$ cat config.mk
export PLATFORM = asap7
export DESIGN_NAME = section_drift_monitor
export DESIGN_NICKNAME = d
export VERILOG_FILES = /design/src/rtl/drift_pkg.sv /design/src/rtl/warmup_averager.sv /design/src/rtl/section_drift_monitor.sv
export SDC_FILE = /design/constraint.sdc
export NUM_CORES = 1
export LEC_CHECK = 0
export ABC_AREA = 1
export BUFFER_PORTS_ARGS = -buffer_cell BUFx4_ASAP7_75t_R
export CAP_MARGIN = 20
export CORE_MARGIN = 2
export CORE_UTILIZATION = 30
export CORNER = TC
export DETAILED_ROUTE_END_ITERATION = 8
export HOLD_SLACK_MARGIN = 10.0
export SETUP_SLACK_MARGIN = 30.0
export SYNTH_ARGS = -nofsm -noshare
export SYNTH_HDL_FRONTEND = slang
export SYNTH_SLANG_ARGS = --single-unit
$ cat constraint.sdc
# times in ps, capacitances in fF
create_clock -name clk -period 710 [get_ports clk]
set_clock_uncertainty 20 [all_clocks]
set_input_delay 71 -clock clk [delete_from_list [all_inputs] [get_ports clk]]
set_output_delay 71 -clock clk [all_outputs]
set_load 5 [all_outputs]
$ cat src/rtl/drift_pkg.sv
// Shared definitions for the section drift monitor.
//   state_e    : monitor phases (learning baseline, watching, drift latched)
//   sat_sample : clamps a raw correct count to the section size
package drift_pkg;

  typedef enum logic [1:0] {
    ST_WARMUP  = 2'd0,
    ST_MONITOR = 2'd1,
    ST_DRIFT   = 2'd2
  } state_e;

  // A section can never have more correct inferences than it has inferences,
  // so anything above the section size is treated as a corrupted count.
  function automatic logic [31:0] sat_sample(input logic [31:0] count,
                                             input logic [31:0] size);
    return (count > size) ? size : count;
  endfunction

endpackage

$ cat src/rtl/warmup_averager.sv
// Averages the first 2**LOG2_WARMUP accepted samples.
// Ports:
//   clk, reset    : clock, synchronous active-high reset
//   restart       : drop any partial sum and restart counting
//   sample_valid  : sample is accepted this cycle (already qualified by caller)
//   sample        : saturated sample value
//   done          : combinational, high on the cycle of the final warmup sample
//   avg           : combinational average including the current sample
module warmup_averager #(
  parameter int COUNT_W     = 8,
  parameter int LOG2_WARMUP = 2
) (
  input  logic               clk,
  input  logic               reset,
  input  logic               restart,
  input  logic               sample_valid,
  input  logic [COUNT_W-1:0] sample,
  output logic               done,
  output logic [COUNT_W-1:0] avg
);

  localparam int SUM_W = COUNT_W + LOG2_WARMUP;
  // One spare bit keeps the counter legal when LOG2_WARMUP is 0.
  localparam int CNT_W = LOG2_WARMUP + 1;
  localparam logic [CNT_W-1:0] LAST = CNT_W'((1 << LOG2_WARMUP) - 1);

  logic [SUM_W-1:0] sum_q, sum_d, sum_next;
  logic [CNT_W-1:0] cnt_q, cnt_d;

  always_comb begin
    sum_next = sum_q + SUM_W'(sample);
    done     = sample_valid && (cnt_q == LAST);
    avg      = COUNT_W'(sum_next >> LOG2_WARMUP);
    sum_d    = sum_q;
    cnt_d    = cnt_q;
    if (restart) begin
      sum_d = '0;
      cnt_d = '0;
    end else if (sample_valid) begin
      if (done) begin
        sum_d = '0;
        cnt_d = '0;
      end else begin
        sum_d = sum_next;
        cnt_d = cnt_q + 1'b1;
      end
    end
  end

  always_ff @(posedge clk) begin
    if (reset) begin
      sum_q <= '0;
      cnt_q <= '0;
    end else begin
      sum_q <= sum_d;
      cnt_q <= cnt_d;
    end
  end

endmodule

$ cat src/rtl/section_drift_monitor.sv
// Learns a baseline section accuracy, then latches a sticky drift flag when
// accuracy stays more than THRESHOLD below it for CONFIRM_SECTIONS sections.
// Ports:
//   clk, reset       : clock, synchronous active-high reset
//   clear            : restart warmup and zero all status
//   rebaseline       : restart warmup, keep section_count/drift_section/baseline
//   section_valid    : one-cycle strobe per finished section
//   section_correct  : correct count of that section
//   monitor_active   : baseline learned, monitoring running
//   drift            : sticky drift flag
//   drift_section    : section_count of the section that confirmed drift
//   baseline         : learned baseline
//   last_correct     : last accepted (saturated) sample
//   low_run          : consecutive low sections
//   section_count    : sections accepted since clear
module section_drift_monitor
  import drift_pkg::*;
#(
  parameter int COUNT_W          = 8,
  parameter int SECTION_SIZE     = 100,
  parameter int LOG2_WARMUP      = 2,
  parameter int THRESHOLD        = 10,
  parameter int CONFIRM_SECTIONS = 2,
  parameter int IDX_W            = 10
) (
  input  logic               clk,
  input  logic               reset,
  input  logic               clear,
  input  logic               rebaseline,
  input  logic               section_valid,
  input  logic [COUNT_W-1:0] section_correct,
  output logic               monitor_active,
  output logic               drift,
  output logic [IDX_W-1:0]   drift_section,
  output logic [COUNT_W-1:0] baseline,
  output logic [COUNT_W-1:0] last_correct,
  output logic [IDX_W-1:0]   low_run,
  output logic [IDX_W-1:0]   section_count
);

  state_e             state_q, state_d;
  logic               active_q, active_d;
  logic               drift_q, drift_d;
  logic [IDX_W-1:0]   dsec_q, dsec_d;
  logic [COUNT_W-1:0] base_q, base_d;
  logic [COUNT_W-1:0] last_q, last_d;
  logic [IDX_W-1:0]   lrun_q, lrun_d;
  logic [IDX_W-1:0]   scnt_q, scnt_d;

  logic [COUNT_W-1:0] s;
  logic               is_low;
  logic [IDX_W-1:0]   lrun_next;
  logic [IDX_W-1:0]   scnt_next;
  logic               warm_valid, warm_done;
  logic [COUNT_W-1:0] warm_avg;

  assign s = COUNT_W'(sat_sample(32'(section_correct), 32'(SECTION_SIZE)));

  // One extra bit so s + THRESHOLD cannot wrap and look small.
  assign is_low    = ({1'b0, s} + (COUNT_W+1)'(THRESHOLD)) < {1'b0, base_q};
  assign lrun_next = !is_low ? '0 : ((&lrun_q) ? lrun_q : lrun_q + 1'b1);
  assign scnt_next = scnt_q + 1'b1;

  // Strobes colliding with clear/rebaseline are dropped, so they never
  // reach the averager either.
  assign warm_valid = section_valid && (state_q == ST_WARMUP) && !clear && !rebaseline;

  warmup_averager #(
    .COUNT_W    (COUNT_W),
    .LOG2_WARMUP(LOG2_WARMUP)
  ) u_warmup (
    .clk         (clk),
    .reset       (reset),
    .restart     (clear | rebaseline),
    .sample_valid(warm_valid),
    .sample      (s),
    .done        (warm_done),
    .avg         (warm_avg)
  );

  always_comb begin
    state_d  = state_q;
    active_d = active_q;
    drift_d  = drift_q;
    dsec_d   = dsec_q;
    base_d   = base_q;
    last_d   = last_q;
    lrun_d   = lrun_q;
    scnt_d   = scnt_q;
    if (clear) begin
      state_d  = ST_WARMUP;
      active_d = 1'b0;
      drift_d  = 1'b0;
      dsec_d   = '0;
      base_d   = '0;
      last_d   = '0;
      lrun_d   = '0;
      scnt_d   = '0;
    end else if (rebaseline) begin
      // Old baseline stays visible until the new warmup finishes.
      state_d  = ST_WARMUP;
      active_d = 1'b0;
      drift_d  = 1'b0;
      lrun_d   = '0;
    end else if (section_valid) begin
      last_d = s;
      scnt_d = scnt_next;
      unique case (state_q)
        ST_WARMUP: begin
          if (warm_done) begin
            base_d   = warm_avg;
            active_d = 1'b1;
            state_d  = ST_MONITOR;
          end
        end
        ST_MONITOR: begin
          lrun_d = lrun_next;
          if (lrun_next == IDX_W'(CONFIRM_SECTIONS)) begin
            drift_d = 1'b1;
            dsec_d  = scnt_next;
            state_d = ST_DRIFT;
          end
        end
        ST_DRIFT: lrun_d = lrun_next;
        default:  state_d = ST_WARMUP;
      endcase
    end
  end

  always_ff @(posedge clk) begin
    if (reset) begin
      state_q  <= ST_WARMUP;
      active_q <= 1'b0;
      drift_q  <= 1'b0;
      dsec_q   <= '0;
      base_q   <= '0;
      last_q   <= '0;
      lrun_q   <= '0;
      scnt_q   <= '0;
    end else begin
      state_q  <= state_d;
      active_q <= active_d;
      drift_q  <= drift_d;
      dsec_q   <= dsec_d;
      base_q   <= base_d;
      last_q   <= last_d;
      lrun_q   <= lrun_d;
      scnt_q   <= scnt_d;
    end
  end

  assign monitor_active = active_q;
  assign drift          = drift_q;
  assign drift_section  = dsec_q;
  assign baseline       = base_q;
  assign last_correct   = last_q;
  assign low_run        = lrun_q;
  assign section_count  = scnt_q;

endmodule

$ cat asap7_excerpts/config.mk
# Excerpt of asap7/config.mk
# A value set with ?= is a default, which the design's own settings replace.
export DONT_USE_CELLS          = *x1p*_ASAP7* *xp*_ASAP7*
export DONT_USE_CELLS          += SDF* ICG*
export IO_PLACER_H             ?= M4
export IO_PLACER_V             ?= M5
export PLACE_DENSITY ?= 0.60
export MIN_ROUTING_LAYER       ?= M2
export MIN_CLK_ROUTING_LAYER   ?= M4
export MAX_ROUTING_LAYER       ?= M7
$ cat asap7_excerpts/tech.lef
# Excerpt of asap7/lef/asap7_tech_1x_201209.lef
LAYER M2
  TYPE ROUTING ;
  DIRECTION HORIZONTAL ;
  WIDTH 0.018 ;
  PITCH 0.045 0.036 ;
END M2
LAYER M3
  TYPE ROUTING ;
  DIRECTION VERTICAL ;
  PITCH 0.036 ;
  WIDTH 0.018 ;
END M3
LAYER M4
  TYPE ROUTING ;
  DIRECTION HORIZONTAL ;
  PITCH 0.048 ;
  WIDTH 0.024 ;
END M4
LAYER M5
  TYPE ROUTING ;
  DIRECTION VERTICAL ;
  PITCH 0.048 ;
  WIDTH 0.024 ;
END M5
LAYER M6
  TYPE ROUTING ;
  DIRECTION HORIZONTAL ;
  PITCH 0.064 ;
  WIDTH 0.032 ;
END M6
LAYER M7
  TYPE ROUTING ;
  DIRECTION VERTICAL ;
  PITCH 0.064 ;
  WIDTH 0.032 ;
  TYPE ROUTING ;
  DIRECTION VERTICAL ;
END M7
# Excerpt of asap7/lef/asap7sc7p5t_28_R_1x_220121a.lef
SITE asap7sc7p5t
  CLASS CORE ;
  SIZE 0.054 BY 0.270 ;
END asap7sc7p5t
$ cat asap7_excerpts/setRC.tcl
# Excerpt of asap7/setRC.tcl
# kohm/um and fF/um, for estimates until the routed wires are extracted.
set_layer_rc -layer M2 -resistance 4.62311E-02 -capacitance 1.84542E-01
set_layer_rc -layer M3 -resistance 3.63251E-02 -capacitance 1.53955E-01
set_layer_rc -layer M4 -resistance 2.03083E-02 -capacitance 1.89434E-01
set_layer_rc -layer M5 -resistance 1.93005E-02 -capacitance 1.71593E-01
set_layer_rc -layer M6 -resistance 1.18619E-02 -capacitance 1.76146E-01
set_layer_rc -layer M7 -resistance 1.25311E-02 -capacitance 1.47030E-01
set_wire_rc -signal -resistance 3.23151E-02 -capacitance 1.73323E-01
set_wire_rc -clock -resistance 5.13971E-02 -capacitance 1.44549E-01
$ cat asap7_excerpts/cells.lib
/* An excerpt, not the whole library; the values are those that the flow read. Cells: for some kinds
   of gate, the type with the most total area after synthesis. Some cells of the worst setup path
   after layout are included. Delay tables are given for some arcs of that path. All files have the
   units and conditions of the first. Everything else is left out. */
/* asap7/lib/NLDM/asap7sc7p5t_INVBUF_RVT_TT_nldm_220122.lib.gz */
library (asap7sc7p5t_INVBUF_RVT_TT_nldm_211120) {
  delay_model : table_lookup;
  capacitive_load_unit (1,ff);
  leakage_power_unit : "1pW";
  time_unit : "1ps";
  voltage_unit : "1V";
  nom_temperature : 25;
  nom_voltage : 0.7;
  operating_conditions (PVT_0P7V_25C) {
    process : 1;
    temperature : 25;
    voltage : 0.7;
  }
  lu_table_template (delay_template_7x7_x1) {
    variable_1 : input_net_transition;
    variable_2 : total_output_net_capacitance;
  }
  cell (INVx1_ASAP7_75t_R) {
    area : 0.04374;
    leakage_power () {
      value : 51.1588;
    }
    pin (Y) {
      direction : output;
      function : "!A";
    }
    pin (A) {
      direction : input;
      capacitance : 0.619928;
    }
  }
  cell (INVx2_ASAP7_75t_R) {
    area : 0.05832;
    pin (Y) {
      direction : output;
      function : "!A";
      timing () {
        related_pin : "A";
        timing_sense : negative_unate;
        timing_type : combinational;
        cell_fall (delay_template_7x7_x1) {
          index_1 ("5, 10, 20, 40, 80, 160, 320");
          index_2 ("1.44, 2.88, 5.76, 11.52, 23.04, 46.08, 92.16");
          values ( \
            "5.72438, 8.12161, 12.8499, 22.1735, 40.862, 78.2716, 153.012", \
            "7.30973, 9.83937, 14.5092, 23.8839, 42.5137, 79.938, 154.639", \
            "9.59509, 12.9774, 18.1067, 27.4291, 46.1422, 83.5147, 158.124", \
            "12.5998, 17.2747, 24.2315, 34.7631, 53.3924, 90.5851, 165.239", \
            "16.4394, 22.9061, 32.6405, 46.77, 67.9027, 104.956, 179.416", \
            "21.1929, 30.1373, 43.4081, 62.7872, 91.71, 134.283, 208.809", \
            "26.7563, 38.9331, 57.5861, 84.5454, 124.127, 182.486, 267.653" \
          );
        }
      }
    }
    pin (A) {
      direction : input;
      capacitance : 1.19281;
    }
  }
}
/* asap7/lib/NLDM/asap7sc7p5t_OA_RVT_TT_nldm_211120.lib.gz */
library (asap7sc7p5t_OA_RVT_TT_nldm_211120) {
  lu_table_template (delay_template_7x7_x1) {
    variable_1 : input_net_transition;
    variable_2 : total_output_net_capacitance;
  }
  cell (OAI21x1_ASAP7_75t_R) {
    area : 0.11664;
    leakage_power () {
      value : 140.085;
    }
    pin (Y) {
      direction : output;
      function : "(!A1 * !A2) + (!B)";
      timing () {
        related_pin : "A2";
        timing_sense : negative_unate;
        timing_type : combinational;
        cell_rise (delay_template_7x7_x1) {
          index_1 ("5, 10, 20, 40, 80, 160, 320");
          index_2 ("0.72, 1.44, 2.88, 5.76, 11.52, 23.04, 46.08");
          values ( \
            "10.3322, 13.1683, 18.7966, 29.9517, 52.2451, 96.7766, 185.788", \
            "11.6909, 14.5349, 20.1832, 31.3675, 53.6559, 98.1501, 187.188", \
            "14.1583, 17.2087, 22.8561, 34.0502, 56.3046, 100.952, 189.98", \
            "17.7709, 21.4119, 27.9083, 39.3948, 61.8334, 106.403, 195.057", \
            "22.9054, 27.3503, 35.5232, 49.1045, 72.5953, 117.166, 206.036", \
            "29.9966, 36.0839, 46.4939, 63.1631, 91.4179, 138.746, 228.205", \
            "40.5997, 48.6266, 61.9226, 83.4973, 119.041, 175.968, 270.975" \
          );
        }
      }
    }
    pin (A1) {
      direction : input;
      capacitance : 1.1124;
    }
    pin (A2) {
      direction : input;
      capacitance : 0.952497;
    }
    pin (B) {
      direction : input;
      capacitance : 1.25069;
    }
  }
}
/* asap7/lib/NLDM/asap7sc7p5t_SEQ_RVT_TT_nldm_220123.lib */
library (asap7sc7p5t_SEQ_RVT_TT_nldm_220123) {
  cell (DFFHQNx1_ASAP7_75t_R) {
    area : 0.2916;
    leakage_power () {
      value : 229.737;
    }
    pin (QN) {
      direction : output;
      function : "IQN";
    }
    pin (CLK) {
      direction : input;
      capacitance : 0.474736;
    }
    pin (D) {
      direction : input;
      capacitance : 0.558822;
    }
    ff (IQN,IQNN) {
      clocked_on : "CLK";
      next_state : "!D";
    }
  }
}
/* asap7/lib/NLDM/asap7sc7p5t_SIMPLE_RVT_TT_nldm_211120.lib.gz */
library (asap7sc7p5t_SIMPLE_RVT_TT_nldm_211120) {
  lu_table_template (delay_template_7x7_x1) {
    variable_1 : input_net_transition;
    variable_2 : total_output_net_capacitance;
  }
  cell (NAND2x1_ASAP7_75t_R) {
    area : 0.08748;
    leakage_power () {
      value : 91.2355;
    }
    pin (Y) {
      direction : output;
      function : "(!A) + (!B)";
    }
    pin (A) {
      direction : input;
      capacitance : 0.990183;
    }
    pin (B) {
      direction : input;
      capacitance : 0.990331;
    }
  }
  cell (NOR2x2_ASAP7_75t_R) {
    area : 0.1458;
    pin (Y) {
      direction : output;
      function : "(!A * !B)";
      timing () {
        related_pin : "B";
        timing_sense : negative_unate;
        timing_type : combinational;
        cell_rise (delay_template_7x7_x1) {
          index_1 ("5, 10, 20, 40, 80, 160, 320");
          index_2 ("1.44, 2.88, 5.76, 11.52, 23.04, 46.08, 92.16");
          values ( \
            "8.34589, 11.2507, 17.0118, 28.2723, 50.7796, 95.738, 185.601", \
            "9.89096, 12.8734, 18.6496, 29.9308, 52.5435, 97.4514, 187.264", \
            "12.4282, 16.01, 21.7877, 33.1574, 55.6265, 100.49, 190.381", \
            "15.8227, 20.4957, 27.949, 39.6375, 62.1807, 107.256, 196.874", \
            "20.1114, 26.5314, 36.6688, 52.0416, 75.9927, 120.925, 210.315", \
            "25.5267, 34.1195, 47.5992, 68.4126, 100.217, 147.987, 238.288", \
            "32.1251, 43.3743, 61.5303, 89.5269, 132.023, 196.224, 293.337" \
          );
        }
      }
    }
    pin (A) {
      direction : input;
      capacitance : 1.93079;
    }
    pin (B) {
      direction : input;
      capacitance : 2.05083;
    }
  }
}
; ---- After elaboration in Yosys (flattened, before gate mapping)
; Cells that the tools add are included.
[classes]
addsub = 5
n_bitwise = 3
reduce_logical = 19
mux = 8
n_eq_ne = 6
magnitude_cmp = 2
[ops]
columns = cell, n
row1 = 10-bit two-way mux, 3
row2 = "10-bit by 1-bit adder with 10-bit output, second input constant", 2
row3 = 4-bit AND reduction, 3
row4 = 10-bit by 8-bit adder with 10-bit output, 1
row5 = "10-bit by 2-bit == test with 1-bit output, second input constant", 1
row6 = 10-bit AND reduction, 1
row7 = "8-bit by 4-bit adder with 9-bit output, second input constant", 1
row8 = 9-bit by 8-bit less-than comparator with 1-bit output, 1
row9 = "8-bit by 7-bit > comparator with 1-bit output, second input constant", 1
row10 = 8-bit two-way mux, 1
row11 = 2-bit case mux with 3 select lines, 1
row12 = 3-bit AND reduction, 2
row13 = 2-bit OR reduction, 3
row14 = 1-bit logical AND, 4
row15 = 2-bit two-way mux, 2
row16 = 2-bit AND reduction, 2
row17 = "3-bit by 1-bit adder with 3-bit output, second input constant", 1
row18 = "3-bit by 2-bit == test with 1-bit output, second input constant", 1
row19 = 3-bit two-way mux, 1
row20 = 3-bit OR reduction, 1
row21 = "2-bit by 1-bit == test with 1-bit output, second input constant", 1
row22 = "2-bit == test, second input constant", 1
row23 = 1-bit zero test, 2
row24 = 2-bit zero test, 1
row25 = 4 further kinds, 5
[word_totals]
regBits = 63
input_bits = 13

; ---- Longest topological paths before layout
[logic_depth]
word_depth = 8
mapped_depth = 20

; ---- Modules after synthesis
; A second synthesis with hierarchy kept.
[unflattened]
hier_cells = 568
area_unflattened_um2 = 64.968
[modules_own_cells]
columns = module, instances, seq_area_each_um2, cells_per_inst, area_per_inst_um2
row1 = section_drift_monitor, 1, 14.288, 413, 47.764
row2 = warmup_averager, 1, 3.791, 155, 17.204

; ---- Worst setup path after synthesis
; Ideal clock, no wire load.
[synth_timing]
path_kind = input to register
startpoint = in section_correct[1]
endpoint = reg dsec_q[1] (netlist: drift_section[1])
setup_ps = 20.2
path_slack_ps = 172.4
t_arrival_ps = 497.3
path_stages = 18
cell_sequence = BUFx6f NOR2x2 AOI21x1 OAI21x1 AND2x4 INVx5 AOI21x1 XOR2x1 NOR2x1 AOI21x1 INVx2 OAI21x1 BUFx6f AND2x4 NOR2x2 NAND3x2 NOR3x1 NOR2x2
[synth_via]
elab_chain_cells = 7
[synth_lines]
columns = item, line
row1 = "start, declared", section_drift_monitor.sv:31  ; input logic [COUNT_W-1:0] section_correct,
row2 = 8-bit by 7-bit > comparator with 1-bit output, drift_pkg.sv:16  ; return (count > size) ? size : count;
row3 = 8-bit two-way mux (*), drift_pkg.sv:16
row4 = 8-bit by 4-bit adder with 9-bit output (*), section_drift_monitor.sv:60  ; assign is_low = ({1'b0, s} + (COUNT_W+1)'(THRESHOLD)) < {1'b0, base_q};
row5 = 9-bit by 8-bit less-than comparator with 1-bit output (*), section_drift_monitor.sv:60
row6 = 10-bit two-way mux (*), section_drift_monitor.sv:61  ; assign lrun_next = !is_low ? '0 : ((&lrun_q) ? lrun_q : lrun_q + 1'b1);
row7 = 10-bit by 2-bit == test with 1-bit output (*), section_drift_monitor.sv:118  ; if (lrun_next == IDX_W'(CONFIRM_SECTIONS)) begin
row8 = 4-bit AND reduction (no line) (*), n/a
row9 = "end signal, assigned", section_drift_monitor.sv:144  ; dsec_q <= dsec_d;
row10 = "end, declared", section_drift_monitor.sv:44  ; logic [IDX_W-1:0] dsec_q, dsec_d;
; Mark *: on every way between the ends. The rest lies on a longest branch, timed or not.
; A chain may end at the register's enable or synchronous reset.

; ---- Final worst setup path
; Ends and elaborated chain as after synthesis.

; ---- The excerpt's cells in the synthesized netlist
[synth_cell_usage]
columns = cell_type, n, area_um2
row1 = DFFHQNx1, 62, 18.079
row2 = INVx1, 94, 4.112
row3 = OAI21x1, 33, 3.849
row4 = NAND2x1, 34, 2.974
row5 = NOR2x2, 11, 1.604
row6 = INVx2, 2, 0.117
row7 = types not in the excerpt (28), 250, 27.848
row8 = total, 486, 58.582

; ---- Slew, load and delay along the final worst setup path
; With extracted wires. A load is pins plus wire; the timer also models wire resistance, so a delay can differ from the table's value at that load.
[layout_path_start]
path_kind = input to register
input_arrival_ps = 71.0
[layout_path_arcs]
columns = cell_type, arc, edge_in_out, input_wire_delay_ps, in_slew_ps, load_fF, cell_delay_ps
row1 = BUFx4, A->Y, fall->fall, 0.0, 0.1, 7.79, 30.1
row2 = NOR2x2, B->Y, fall->rise, 0.6, 22.2, 1.91, 14.0
row3 = AOI21x1, A1->Y, rise->fall, 0.1, 16.5, 1.09, 12.6
row4 = OAI21x1, A2->Y, fall->rise, 0.1, 14.0, 9.22, 45.5
row5 = AND2x4, B->Y, rise->rise, 0.4, 88.9, 8.88, 42.4
row6 = INVx5, A->Y, rise->fall, 1.0, 27.3, 3.52, 10.6
row7 = AOI21x1, B->Y, fall->rise, 0.5, 11.8, 3.54, 23.5
row8 = XOR2x1, A->Y, rise->rise, 0.3, 43.9, 1.79, 31.8
row9 = NOR2x1, B->Y, rise->fall, 0.1, 28.7, 1.19, 15.6
row10 = AOI21x1, B->Y, fall->rise, 0.1, 16.4, 2.45, 20.7
row11 = INVx2, A->Y, rise->fall, 0.1, 31.0, 1.13, 10.3
row12 = OAI21x1, A1->Y, fall->rise, 0.1, 10.8, 17.66, 75.8
row13 = OAI21x1, B->Y, rise->fall, 4.4, 166.7, 0.69, 26.8
row14 = INVx1, A->Y, fall->rise, 0.0, 32.3, 1.07, 16.2
row15 = NOR2x1, B->Y, rise->fall, 0.1, 18.1, 3.31, 20.6
row16 = NAND3x2, A->Y, fall->rise, 0.2, 32.6, 13.51, 43.8
row17 = OAI21x1, A2->Y, rise->fall, 2.3, 75.9, 1.07, 19.3
row18 = NAND2x1, B->Y, fall->rise, 0.1, 36.7, 2.08, 24.7
row19 = NOR2x2, B->Y, rise->fall, 0.1, 64.4, 0.72, 15.8
[layout_path_end]
t_arrival_ps = 581.6
required_ps = 745.2
path_slack_ps = 163.6

==> flow_summary.yaml <==
sta:
  final_max_slew_viol_count: 0
  rsz0062_at_grt: "false"
  relSlewSlack_pct: 15.8
  post-route-min-period_ps: 546
  fin_crit_sh_pct: 77.0
  fin_tns_setup_ps: 0
  fmax_ghz: 1.83
  max_slew.worst_pin.slew_ps: 269
  setup_violations: 0
  hold_violations: 0
clocking:
  ctsResizeCount: 0
  clk_path_buf_depth: 2
  cts_num_sinks: 62
  htree_levels: 3
  postCtsSetupBuffers: 0
  cts_tree: "built"
  cts_hold_buf: 0
  numCtsBuffers: 9
  clk_latency_ps: 63
  clk_pin_slew_ps: 22
  root_buffer: "BUFx4"
synth:
  synth_area_um2: 58.6
  synth_comb_area_leader: "compound AO/OA/AOI/OAI gates"
  synth_seq_area_share_pct: 30.9
  yosysWarningCount: 1
  synth_top_area_share_pct: 30.9
  synth_top_cells_by_area: "DFFHQNx1 (31%), INVx1 (7.0%), OAI21x1 (6.6%)"
  synth_nets: 503
  synth_simple_gate_area_share_pct: 25.1
  synth_compound_area_share_pct: 26.7
  netlist_instances: 486
  synth-xor-area-share_pct: 5.23
  yosys_register_bits: 62
  synth_top_area_cell: "DFFHQNx1"
  synth-adder-area-share_pct: 1.84
  ys_types: 34
  avgSynthCellArea_um2: 0.121
worst_setup_path:
  cp-end-kind: "flop"
  slowest_delay_ps: 76
  r2r-start: "low_run[1]"
  startpoint: "section_correct[1]"
  required_ps: 745
  cp_slowest_cell: "OAI21x1"
  cp.arrival_ps: 582
  cp.depth: 19
  path_cells: "BUFx4 > NOR2x2 > AOI21x1 > OAI21x1 > AND2x4 > INVx5 > AOI21x1 > XOR2x1 > NOR2x1 > AOI21x1 > INVx2 > OAI21x1 > OAI21x1 > INVx1 > NOR2x1 > NAND3x2 > OAI21x1 > NAND2x1 > NOR2x2"
  r2r_slack_ps: 191
  r2r-end: "drift_section[2]"
  cp_num_buf_inv: 4
  cp_common_cell: "OAI21x1"
  critical_path.top_delay_family: "compound AO/OA/AOI/OAI gates"
  start_kind: "input pin"
  critical_path_peak_fanout: 17
  reg2reg_depth: 15
  crit_type: "input pin to flop"
  worstSetupEndpoint: "drift_section[1]"
die:
  die_area_um2: 323
  initial_utilization_pct: 30.7
  die_h_um: 18.0
  core_area_um2: 191
  placementRows: 51
  io_pins: 61
  die_w_um: 18.0
global_route:
  grt_overflow: 0
  grt_first_pass_wirelength_um: 2000
  grt_max_degree: 36
  grt_pass1_vias: 3900
  grtUsageTotal_pct: 4.84
power:
  power_density_nw_per_um2: 3000
  p_leak_nw: 66.5
  finalPower_uw: 203
  vdd_drop_max_uv: 1040
cells_and_area:
  final_layout_size_suffix_gt1_share_pct: 34.7
  syn_to_final_growth_pct: 15.4
  regArea_um2: 18.1
  n_antenna_cell: 0
  num-nets-final: 556
  multi_input_area_um2: 34.4
  final_util_pct: 35.4
  fill_cells: 939
  instances_no_fill: 646
place:
  place.gp.congestion: 0.527
  hpwl_um: 991
  dp.cells: 630
  port_buffers: 59
min_path:
  holdCritPathClass: "input pin to flop"
routing:
  drt-total-wl_um: 1240
  dr.first_iter.drc_count: 70
  dr.pass1.iters: 3
  wl_per_cell_um: 1.92
  drc_errors: 0
  vias: 4003
  viasPerCell: 6.20
  ant_nets: 0
status:
  status: "finished, final reports clean"
run:
  maxCapViolations: 0
==> worst min path at each step <==
| stage | from | to | slack [ps] | cells past startpoint |
|---|---|---|---|---|
| 6_report | section_valid | section_count[0] | 40 | 3 |
| 5_1_grt | section_valid | section_count[0] | 36 | 3 |
| 4_1_cts | section_valid | section_count[0] | 37 | 3 |
| 3_5_place_dp | u_warmup.cnt_q[2] | u_warmup.cnt_q[2] | 46 | 2 |
| 3_3_place_gp | u_warmup.cnt_q[0] | u_warmup.cnt_q[0] | 46 | 2 |
| 2_1_floorplan | u_warmup.cnt_q[2] | u_warmup.cnt_q[2] | 44 | 2 |
==> placed cells by master, fill, tap and decap left out, drive strengths merged, types with 2 or more instances in the layout <==
cell    Yosys  layout
AO21       31      31
OA211      19      19
BUF        18      73
OAI21      33      33
XOR2       18      18
OR2         3       3
AND3        9       9
OA21       28      28
FA          4       4
OR3         3       3
INV        98     101
AOI21      24      24
DFFHQN     62      62
AO22        7       7
NOR2       42      42
MAJ         2       2
NAND2      35      35
NOR3       10      10
NAND3      10      10
AND2       25      25
==> worst register-to-register path, stage by stage (launching register included) <==
cell,delay [ps]
DFFHQNx1,66
OR4x1,49
OR2x2,31
NOR2x1,20
AND2x2,32
NAND2x1,17
NOR2x1,27
AOI21x1,32
AND2x2,35
XOR2x2,36
AOI21x1,12
NAND2x1,19
NOR2x1,20
NAND3x2,39
NOR3x1,33
NOR2x2,16
==> through the flow <==
step / worst slack [ps] / hold WS (ps) / area, um2
6_report: 164 / 40.5 / 67.6
3_3_place_gp: 102 / 45.8 / 66.1
4_1_cts: 165 / 37.3 / 67.6
5_1_grt: 138 / 35.7 / 67.6
2_1_floorplan: 172 / 44.4 / 58.6
3_5_place_dp: 92.7 / 46.5 / 66.1
==> layer usage <==
metal / share of wire [%] / global-route usage [%] / routed length [um]
M2: 41 / 10.5 / 503
M3: 49 / 9.56 / 604
M4: 8.3 / 2.42 / 103
M5: 2.3 / 1.08 / 28
M6: 0 / 0 / 0
M7: 0 / 0 / 0
==> registers in the layout, indices dropped and copies added, names as in the netlist <==
register        count
drift_section      10
low_run            10
section_count      10
u_warmup.sum_q     10
baseline            8
last_correct        7
u_warmup.cnt_q      3
state_q             2
drift               1
monitor_active      1
==> cell families after synthesis <==
kind of cell             after synthesis
other                                  1
XOR/XNOR                              19
flip-flops                            62
AND/OR/NAND/NOR                      138
adder cells (fa/ha/maj)                6
AO/OA/AOI/OAI                        144
buffers and inverters                116
==> cells in the mapped netlist (all sizes together) <==
library cell,n
NOR3,10
AO22,7
BUF,18
AO32,1
NAND3,10
OR4,1
AOI22,1
AND3,9
MAJ,2
NAND2,35
TIELO,1
OAI21,33
OA21,28
NOR2,42
INV,98
AOI21,24
AND2,25
DFFHQN,62
XNOR2,1
OA211,19
OR3,3
XOR2,18
OR2,3
FA,4
AO21,31
==> power by group <==
part	switching (mW)	internal (mW)	leakage (nW)
Sequential	0.000475	0.104	13.6
Combinational	0.0171	0.0102	51.2
Clock	0.0383	0.0322	1.71
==> cell type report <==
class                           count  area share [%]
Clock buffer                       13            1.92
Clock inverter                      3           0.324
Inverter                           98            6.54
Multi-Input combinational cell    307            51.0
Sequential cell                    62            26.8
Tap cell                          102            4.40
Tie cell                            1          0.0647
Timing Repair Buffer               60            9.04
Note: power is estimated with default switching activity, not from simulation.
